--- src/rtl/fft_butterfly_stream.sv ---
// Streaming radix-2 DIT butterfly, 3-stage pipeline with a global valid/ready stall.
// Optional macro FFT_BFLY_SCALE_EN: S3 halves its results with round half-up instead of saturating.
module fft_butterfly_stream #(
    parameter int SAMPLE_W = 16,
    parameter int TW_W     = 16,
    parameter int TAG_W    = 8
) (
    input  logic                clk,
    input  logic                rst,
    input  logic                in_valid,
    output logic                in_ready,
    input  logic [SAMPLE_W-1:0] even_re,
    input  logic [SAMPLE_W-1:0] even_im,
    input  logic [SAMPLE_W-1:0] odd_re,
    input  logic [SAMPLE_W-1:0] odd_im,
    input  logic [TW_W-1:0]     tw_re,
    input  logic [TW_W-1:0]     tw_im,
    input  logic [TAG_W-1:0]    in_tag,
    input  logic                in_last,
    output logic                out_valid,
    input  logic                out_ready,
    output logic [SAMPLE_W-1:0] sum_re,
    output logic [SAMPLE_W-1:0] sum_im,
    output logic [SAMPLE_W-1:0] diff_re,
    output logic [SAMPLE_W-1:0] diff_im,
    output logic [TAG_W-1:0]    out_tag,
    output logic                out_last,
    output logic                sat_flag,
    input  logic                sat_clear
);
    localparam int STAGES = 3;
    localparam int PW     = SAMPLE_W + TW_W;

    localparam logic [SAMPLE_W-1:0] SMAX = {1'b0, {(SAMPLE_W-1){1'b1}}};
    localparam logic [SAMPLE_W-1:0] SMIN = {1'b1, {(SAMPLE_W-1){1'b0}}};
    localparam logic signed [PW:0]  WMAX = {{(PW+1-SAMPLE_W){1'b0}}, SMAX};
    localparam logic signed [PW:0]  WMIN = {{(PW+2-SAMPLE_W){1'b1}}, {(SAMPLE_W-1){1'b0}}};
    localparam logic signed [PW:0]  RND  = {{(PW+3-TW_W){1'b0}}, 1'b1, {(TW_W-2){1'b0}}};

    // {clamped, value} for the wide twiddle product after rounding/shift
    function automatic logic [SAMPLE_W:0] sat_wide(input logic signed [PW:0] v);
        sat_wide = {1'b0, v[SAMPLE_W-1:0]};
        if (v > WMAX)      sat_wide = {1'b1, SMAX};
        else if (v < WMIN) sat_wide = {1'b1, SMIN};
    endfunction

    // {clamped, value} for the one-bit-grown S3 add/sub result
    function automatic logic [SAMPLE_W:0] fin(input logic signed [SAMPLE_W:0] v);
`ifdef FFT_BFLY_SCALE_EN
        fin = {1'b0, v[SAMPLE_W:1] + {{(SAMPLE_W-1){1'b0}}, v[0]}};
`else
        fin = {1'b0, v[SAMPLE_W-1:0]};
        if (v[SAMPLE_W] != v[SAMPLE_W-1]) fin = {1'b1, v[SAMPLE_W] ? SMIN : SMAX};
`endif
    endfunction

    logic                       w_adv;
    logic [STAGES:1]            r_vld_pipe;
    logic signed [PW-1:0]       r_p_rr, r_p_ii, r_p_ri, r_p_ir;
    logic [SAMPLE_W-1:0]        r_e1_re, r_e1_im, r_e2_re, r_e2_im;
    logic [SAMPLE_W-1:0]        r_t_re, r_t_im;
    logic [TAG_W-1:0]           r_tag1, r_tag2;
    logic                       r_last1, r_last2;
    logic signed [PW:0]         w_pre_re, w_pre_im, w_shr_re, w_shr_im;
    logic [SAMPLE_W:0]          w_s2_re, w_s2_im;
    logic [3:0][SAMPLE_W:0]     w_s3;
    logic                       w_sat_set;

    assign w_adv     = !r_vld_pipe[STAGES] | out_ready;
    assign in_ready  = w_adv;
    assign out_valid = r_vld_pipe[STAGES];

    always_ff @(posedge clk) begin
        if (rst)        r_vld_pipe <= '0;
        else if (w_adv) r_vld_pipe <= {r_vld_pipe[STAGES-1:1], in_valid};
    end

    // S1: raw products
    always_ff @(posedge clk) begin
        if (rst) begin
            {r_p_rr, r_p_ii, r_p_ri, r_p_ir} <= '0;
            {r_e1_re, r_e1_im, r_tag1, r_last1} <= '0;
        end else if (w_adv) begin
            r_p_rr  <= $signed(odd_re) * $signed(tw_re);
            r_p_ii  <= $signed(odd_im) * $signed(tw_im);
            r_p_ri  <= $signed(odd_re) * $signed(tw_im);
            r_p_ir  <= $signed(odd_im) * $signed(tw_re);
            r_e1_re <= even_re;
            r_e1_im <= even_im;
            r_tag1  <= in_tag;
            r_last1 <= in_last;
        end
    end

    // S2: complex combine, round half-up, drop the Q1.(TW_W-1) fraction, saturate
    assign w_pre_re = {r_p_rr[PW-1], r_p_rr} - {r_p_ii[PW-1], r_p_ii} + RND;
    assign w_pre_im = {r_p_ri[PW-1], r_p_ri} + {r_p_ir[PW-1], r_p_ir} + RND;
    assign w_shr_re = w_pre_re >>> (TW_W-1);
    assign w_shr_im = w_pre_im >>> (TW_W-1);
    assign w_s2_re  = sat_wide(w_shr_re);
    assign w_s2_im  = sat_wide(w_shr_im);

    always_ff @(posedge clk) begin
        if (rst) begin
            {r_t_re, r_t_im, r_e2_re, r_e2_im, r_tag2, r_last2} <= '0;
        end else if (w_adv) begin
            r_t_re  <= w_s2_re[SAMPLE_W-1:0];
            r_t_im  <= w_s2_im[SAMPLE_W-1:0];
            r_e2_re <= r_e1_re;
            r_e2_im <= r_e1_im;
            r_tag2  <= r_tag1;
            r_last2 <= r_last1;
        end
    end

    // S3: even +/- W*odd with one bit of growth
    assign w_s3[0] = fin({r_e2_re[SAMPLE_W-1], r_e2_re} + {r_t_re[SAMPLE_W-1], r_t_re});
    assign w_s3[1] = fin({r_e2_im[SAMPLE_W-1], r_e2_im} + {r_t_im[SAMPLE_W-1], r_t_im});
    assign w_s3[2] = fin({r_e2_re[SAMPLE_W-1], r_e2_re} - {r_t_re[SAMPLE_W-1], r_t_re});
    assign w_s3[3] = fin({r_e2_im[SAMPLE_W-1], r_e2_im} - {r_t_im[SAMPLE_W-1], r_t_im});

    always_ff @(posedge clk) begin
        if (rst) begin
            {sum_re, sum_im, diff_re, diff_im, out_tag, out_last} <= '0;
        end else if (w_adv) begin
            sum_re   <= w_s3[0][SAMPLE_W-1:0];
            sum_im   <= w_s3[1][SAMPLE_W-1:0];
            diff_re  <= w_s3[2][SAMPLE_W-1:0];
            diff_im  <= w_s3[3][SAMPLE_W-1:0];
            out_tag  <= r_tag2;
            out_last <= r_last2;
        end
    end

    // bubbles never flag; only real beats moving forward can set the sticky bit
    assign w_sat_set = w_adv & ((r_vld_pipe[1] & (w_s2_re[SAMPLE_W] | w_s2_im[SAMPLE_W])) |
                                (r_vld_pipe[2] & (w_s3[0][SAMPLE_W] | w_s3[1][SAMPLE_W] |
                                                  w_s3[2][SAMPLE_W] | w_s3[3][SAMPLE_W])));

    always_ff @(posedge clk) begin
        if (rst)            sat_flag <= 1'b0;
        else if (sat_clear) sat_flag <= 1'b0;
        else if (w_sat_set) sat_flag <= 1'b1;
    end
endmodule

--- config.mk ---
export PLATFORM = asap7
export DESIGN_NAME = fft_butterfly_stream
export DESIGN_NICKNAME = d
export VERILOG_FILES = /design/src/rtl/fft_butterfly_stream.sv
export SDC_FILE = /design/constraint.sdc
export NUM_CORES = 2
export LEC_CHECK = 0
export ABC_AREA = 1
export BUFFER_PORTS_ARGS = -buffer_cell BUFx3_ASAP7_75t_R
export CAP_MARGIN = 40
export CORE_AREA = 1.5 1.5 60.6 49
export CORNER = BC
export CTS_BUF_LIST = BUFx16f_ASAP7_75t_R
export DETAILED_ROUTE_END_ITERATION = 8
export DIE_AREA = 0 0 62.1 50.5
export PLACE_DENSITY_LB_ADDON = 0.2
export SLEW_MARGIN = 0
export SYNTH_ARGS = -nofsm -noshare
export SYNTH_HDL_FRONTEND = slang
export SYNTH_SLANG_ARGS = --single-unit
--- constraint.sdc ---
# times in ps, capacitances in fF
create_clock -name clk -period 1270 [get_ports clk]
set_input_delay 190.5 -clock clk [delete_from_list [all_inputs] [get_ports clk]]
set_output_delay 190.5 -clock clk [all_outputs]
set_load 1 [all_outputs]
# ---- Word-level counts from Yosys, hierarchy flattened
# Cells that the tools add are included.
dict set report totals {
  ff_bits 319
  input_bits 110
}
dict set report op_classes {
  bitwise 9
  n_reduce_logical 2
  magnitude_cmp 4
  mux 12
  n_mul 4
  n_eq_ne 4
  addsub 8
}
# operator n
set op_table {}
lappend op_table {{two-way mux 17 bit} 8}
lappend op_table {{multiplier 16 x 16 -> 32 bit} 4}
lappend op_table {{adder 33 x 15 -> 33 bit (second input constant)} 2}
lappend op_table {{two-way mux 16 bit} 4}
lappend op_table {{greater-than comparator 18 x 16 -> 1 bit (second input constant)} 2}
lappend op_table {{less-than comparator 18 x 16 -> 1 bit (second input constant)} 2}
lappend op_table {{adder 16 x 16 -> 17 bit} 2}
lappend op_table {{subtractor 16 x 16 -> 17 bit} 2}
lappend op_table {{adder 32 x 32 -> 33 bit} 1}
lappend op_table {{subtractor 32 x 32 -> 33 bit} 1}
lappend op_table {{bitwise OR 1 bit} 6}
lappend op_table {{inequality test 1 bit} 4}
lappend op_table {{bitwise AND 1 bit} 3}
lappend op_table {{OR reduction 2 bit} 1}
lappend op_table {{zero test 1 bit} 1}

# ---- Logic depth before layout (Yosys ltp)
dict set report depth {
  ltp_word 9
  mapped_depth 33
}

# ---- Least setup slack after synthesis
# No wires, ideal clock.
dict set report synth_path {
  path_kind {input -> register}
  from {input port odd_re[0]}
  to {register r_p_rr[24]}
  slack_ps 455.8
  required_time_ps 1254.9
  cell_stages 27
  t_arrival_ps 799.1
  path_buffers 4
  setup_ps 15.1
  path_cell_list {BUFx3 -> BUFx2 -> BUFx2 -> BUFx2 -> AND2x2 -> FAx1 -> INVx1 -> FAx1 -> NOR2x1 -> FAx1 -> INVx1 -> XOR2x2 -> FAx1 -> FAx1 -> AND2x2 -> AO21x1 -> AO21x1 -> AND3x1 -> NOR2x1 -> OA21x2 -> INVx1 -> AO21x1 -> AO21x1 -> AND3x1 -> AOI211x1 -> XNOR2x2 -> OA21x2}
}
dict set report synth_via {
  elab_chain_len 1
}
# element line
set synth_rtl {}
lappend synth_rtl {{start, declared} 14} ;# input logic [SAMPLE_W-1:0] odd_re,
lappend synth_rtl {{multiplier 16 x 16 -> 32 bit} 84} ;# r_p_rr <= $signed(odd_re) * $signed(tw_re);
lappend synth_rtl {{end signal, assigned} 84}
lappend synth_rtl {{end, declared} 59} ;# logic signed [PW-1:0] r_p_rr, r_p_ii, r_p_ri, r_p_ir;
# Every way passes these cells.
# A chain may end at the register's enable or synchronous reset.

# ---- Worst setup path in the final report
dict set report layout_path {
  from {input port odd_im[1]}
  to {register r_p_ii[26]}
}
dict set report layout_via {
  elab_chain_len 1
}
# element line
set layout_rtl {}
lappend layout_rtl {{start, declared} 15} ;# input logic [SAMPLE_W-1:0] odd_im,
lappend layout_rtl {{multiplier 16 x 16 -> 32 bit} 85} ;# r_p_ii <= $signed(odd_im) * $signed(tw_im);
lappend layout_rtl {{end signal, assigned} 85}
lappend layout_rtl {{end, declared} 59}
# Every way passes these cells.

==> impl_summary.txt <==
----------------------------------------------------
[Yosys]
  Avg Inst Size Synth ... 0.111 um2
  Post-synth top area share ... 23.4%
  Number of synthesized register bits ... 319
  Post-synthesis net count ... 8612
  Post-synthesis async set-or-reset flop share ... 0%
  Cell types with the largest area share after synthesis ... FAx1, XOR2x2, AND2x2
  Gate Count Post-Synth ... 7547
  Post-synthesis cell type with the largest combined area ... FAx1
  Total standard cell area after synthesis ... 834 um2
  Part of the Yosys area used for sequential elements ... 11.1%
  Synthesis warning total ... 1
  Count of unique library cells instantiated by Yosys ... 44
  Commonest register cell after synthesis ... DFFHQNx1

[Setup path]
  Type of the worst setup path ... in -> reg
  R2R Path Start ... r_t_re[1]$_SDFFE_PP0P_
  Register-to-register path setup slack ... 668 ps
  Setup crit start kind ... input port
  Worst-case reg-to-reg path depth ... 27
  Max FO, Critical Path ... 34
  Arrival time of data at the critical path endpoint ... 863 ps
  Endpoint of the worst-slack reg-to-reg timing path ... diff_re[12]$_SDFFE_PP0P_
  CP Data Required Time ... 1318 ps
  Critical path endpoint category ... register

[Hold path]
  Hold Crit Start ... r_e1_re[8]$_SDFFE_PP0P_
  Sink of the worst hold path ... r_e2_re[8]$_SDFFE_PP0P_
  Worst hold path cell count ... 1
  Hold WC Path Type ... reg -> reg

[Routing]
  Via count ... 55400
  Ratio of routed vias to standard cells ... 6.94
  Routed wire length per instance ... 2.59 um
  Length of the first detailed-routing pass in iterations ... 4
  Number of remaining DRC errors ... 0
  Detailed Route WL ... 20700 um
  Final antenna-violating net count ... 0
  Initial DRC count ... 1075

[Timing]
  Max-slew violation total from the final report ... 0
  Hold Fails Final Rpt ... 0
  Largest clock skew in the final design ... 8.97 ps
  Measured slew at the worst slew-check pin ... 281 ps
  Setup repair after global routing missed its margin ... no
  Aggregate negative setup slack ... 0 ps
  Slew headroom ... 12.2%
  Final Cycle Share ... 64.2%
  Min Tclk post-route ... 815 ps
  Maximum frequency from static timing analysis ... 1230 MHz
  Final number of setup-violating endpoints ... 0

[Floorplanning]
  Initial cell density of the core ... 29.9%
  Vert. Die Dim ... 50.5 um
  Io pins ... 186
  Rows ... 175
  Die boundary width ... 62.1 um
  Floorplan die area ... 3140 um2
  CORE AREA ... 2790 um2

[Placed design]
  HPWL after DPL ... 16400 um
  Routability congestion estimate ... 0.574
  Count of input and output buffers ... 185

[CTS]
  Buffers inserted during post-CTS setup optimization ... 0
  Longest Clk Path Bufs ... 3
  Clock insertion delay at the later pin of the skew report ... 68 ps
  Number of levels the H-tree was split into ... 1
  CTS tree ... done
  CTS resizes ... 0
  CTS root buf ... BUFx16f
  Number of buffers inserted during clock tree synthesis ... 21
  Count of clock tree sinks ... 319
  Clock Pin Slew Worst Setup and Hold Paths ... 13 ps
  Post-CTS Hold Fix Bufs ... 0

[Run]
  Max-cap violations ... 0

[Global route]
  Via count of the first global-routing pass ... 52200
  Wire length of the first global-routing pass ... 31200 um
  Gr ovfl total ... 0
  Overall track demand over capacity in global routing ... 7.91%
  Largest net degree at the start of global routing ... 113

[Cells and area]
  Inserted Diodes ... 0
  FILL cells ... 13600
  Layout overhead on the synthesized area ... 2.24%
  Most common cell after layout, fill and taps aside ... INVx1
  Fraction of layout instances using a drive strength above 1 ... 33.2%
  Most frequent cells in the layout ... INVx1, AND2x2, FAx1
  Final nets ... 8503

[Run status]
  Result of the run ... finished clean

----------------------------------------------------
-- area by class of cell --
type                            count  area (um2)  area share (%)
Multi-Input combinational cell   4988         632            74.1
Sequential cell                   319        93.0            10.9
Inverter                         1902        83.5            9.79
Timing Repair Buffer              206        20.0            2.34
Tap cell                          527        15.4            1.80
Clock buffer                       24        7.70           0.902
Clock inverter                     12        1.24           0.145
-- cells in the mapped netlist, types with 6 or more instances --
| master | instances |
|---|---|
| NAND2x1 | 368 |
| AND3x1 | 74 |
| BUFx3 | 6 |
| XOR2x2 | 602 |
| NAND3x1 | 15 |
| XNOR2x2 | 131 |
| NOR2x2 | 10 |
| INVx1 | 1892 |
| AOI21x1 | 250 |
| AO32x1 | 21 |
| INVx2 | 6 |
| OA21x2 | 283 |
| AO221x1 | 21 |
| AO22x1 | 7 |
| OAI21x1 | 101 |
| AOI221x1 | 51 |
| MAJx2 | 40 |
| AND2x2 | 1082 |
| OA211x2 | 27 |
| XOR2x1 | 15 |
| FAx1 | 955 |
| NOR2x1 | 499 |
| NAND2x2 | 11 |
| DFFHQNx1 | 319 |
| OR2x2 | 30 |
| BUFx2 | 322 |
| AO21x1 | 355 |
| AOI22x1 | 11 |
-- cells by family (layout without fill, tap and decap cells) --
| kind of cell | count (synthesis) | count (layout) | synth area share (%) |
|---|---|---|---|
| xor+xnor | 752 | 752 | 14.5 |
| buf+inv | 2240 | 2144 | 13.1 |
| flops | 319 | 319 | 11.1 |
| simple gates | 2104 | 2104 | 22.4 |
| fa+ha+maj | 995 | 995 | 24.0 |
| compound gates | 1137 | 1137 | 14.9 |
-- stage by stage --
step / utilization (%) / instance area [um2] / hold WS (ps) / setup slack [ps] / std cells
final: 30.6 / 853 / 31.0 / 455 / 7978
after global routing: 30.6 / 853 / 32.9 / 438 / 7978
after CTS: 30.5 / 852 / 29.5 / 489 / 7975
after detailed placement: 30.2 / 843 / 35.2 / 412 / 7939
after global placement: 30.2 / 842 / 35.1 / 414 / 7934
after floorplan: - / 834 / 34.3 / 456 / 7547
-- layer usage --
| layer | up-vias | wire, um | GRT usage (%) |
|---|---|---|---|
| M2 | 33000 | 9380 | 21.4 |
| M6 | 0 | 0 | 0 |
| M3 | 2409 | 9220 | 14.7 |
| M4 | 116 | 1760 | 1.86 |
| M5 | 0 | 285 | 0.699 |
| M1 | 19800 | - | - |
| M7 | - | 0 | 0 |
-- worst max-delay path: stages --
cell     delay, ps
BUFx3           16
AND2x2          50
XOR2x2          26
XOR2x2          26
FAx1            49
NOR2x1          18
FAx1            32
INVx1           14
FAx1            31
INVx1           14
FAx1            53
NOR2x1          21
INVx1           19
NAND2x1         17
NOR2x1          10
OA21x2          20
AO21x1          19
AO221x1         27
AO21x1          21
AO21x1          20
AO21x1          24
AO21x1          23
AO21x1          18
XNOR2x2         19
AOI21x1          8
-- state kept, by name (all words and copies together) (netlist names), 3 cells and up --
name and flops:
r_p_ii 32, r_p_ir 32, r_p_ri 32, r_p_rr 32
diff_im 16, diff_re 16, r_e1_im 16, r_e1_re 16
r_e2_im 16, r_e2_re 16, r_t_im 16, r_t_re 16
sum_im 16, sum_re 16, out_tag 8, r_tag1 8
r_tag2 8, r_vld_pipe 3
-- how the worst max path moves through the flow --
stage / slack (ps) / depth (start not counted) / startpoint / to
after floorplan: 456 / 27 / odd_re[0] / r_p_rr[24]$_SDFFE_PP0P_
after CTS: 489 / 22 / odd_im[15] / r_p_ii[31]$_SDFFE_PP0P_
final: 455 / 25 / odd_im[1] / r_p_ii[26]$_SDFFE_PP0P_
after detailed placement: 412 / 22 / odd_im[15] / r_p_ii[31]$_SDFFE_PP0P_
after global routing: 438 / 25 / odd_im[1] / r_p_ii[26]$_SDFFE_PP0P_
after global placement: 414 / 28 / tw_re[15] / r_p_rr[30]$_SDFFE_PP0P_
Power is left out: the tool's default activity adds up to more than one toggle a clock period on the data nets, which glitch-free logic cannot reach.
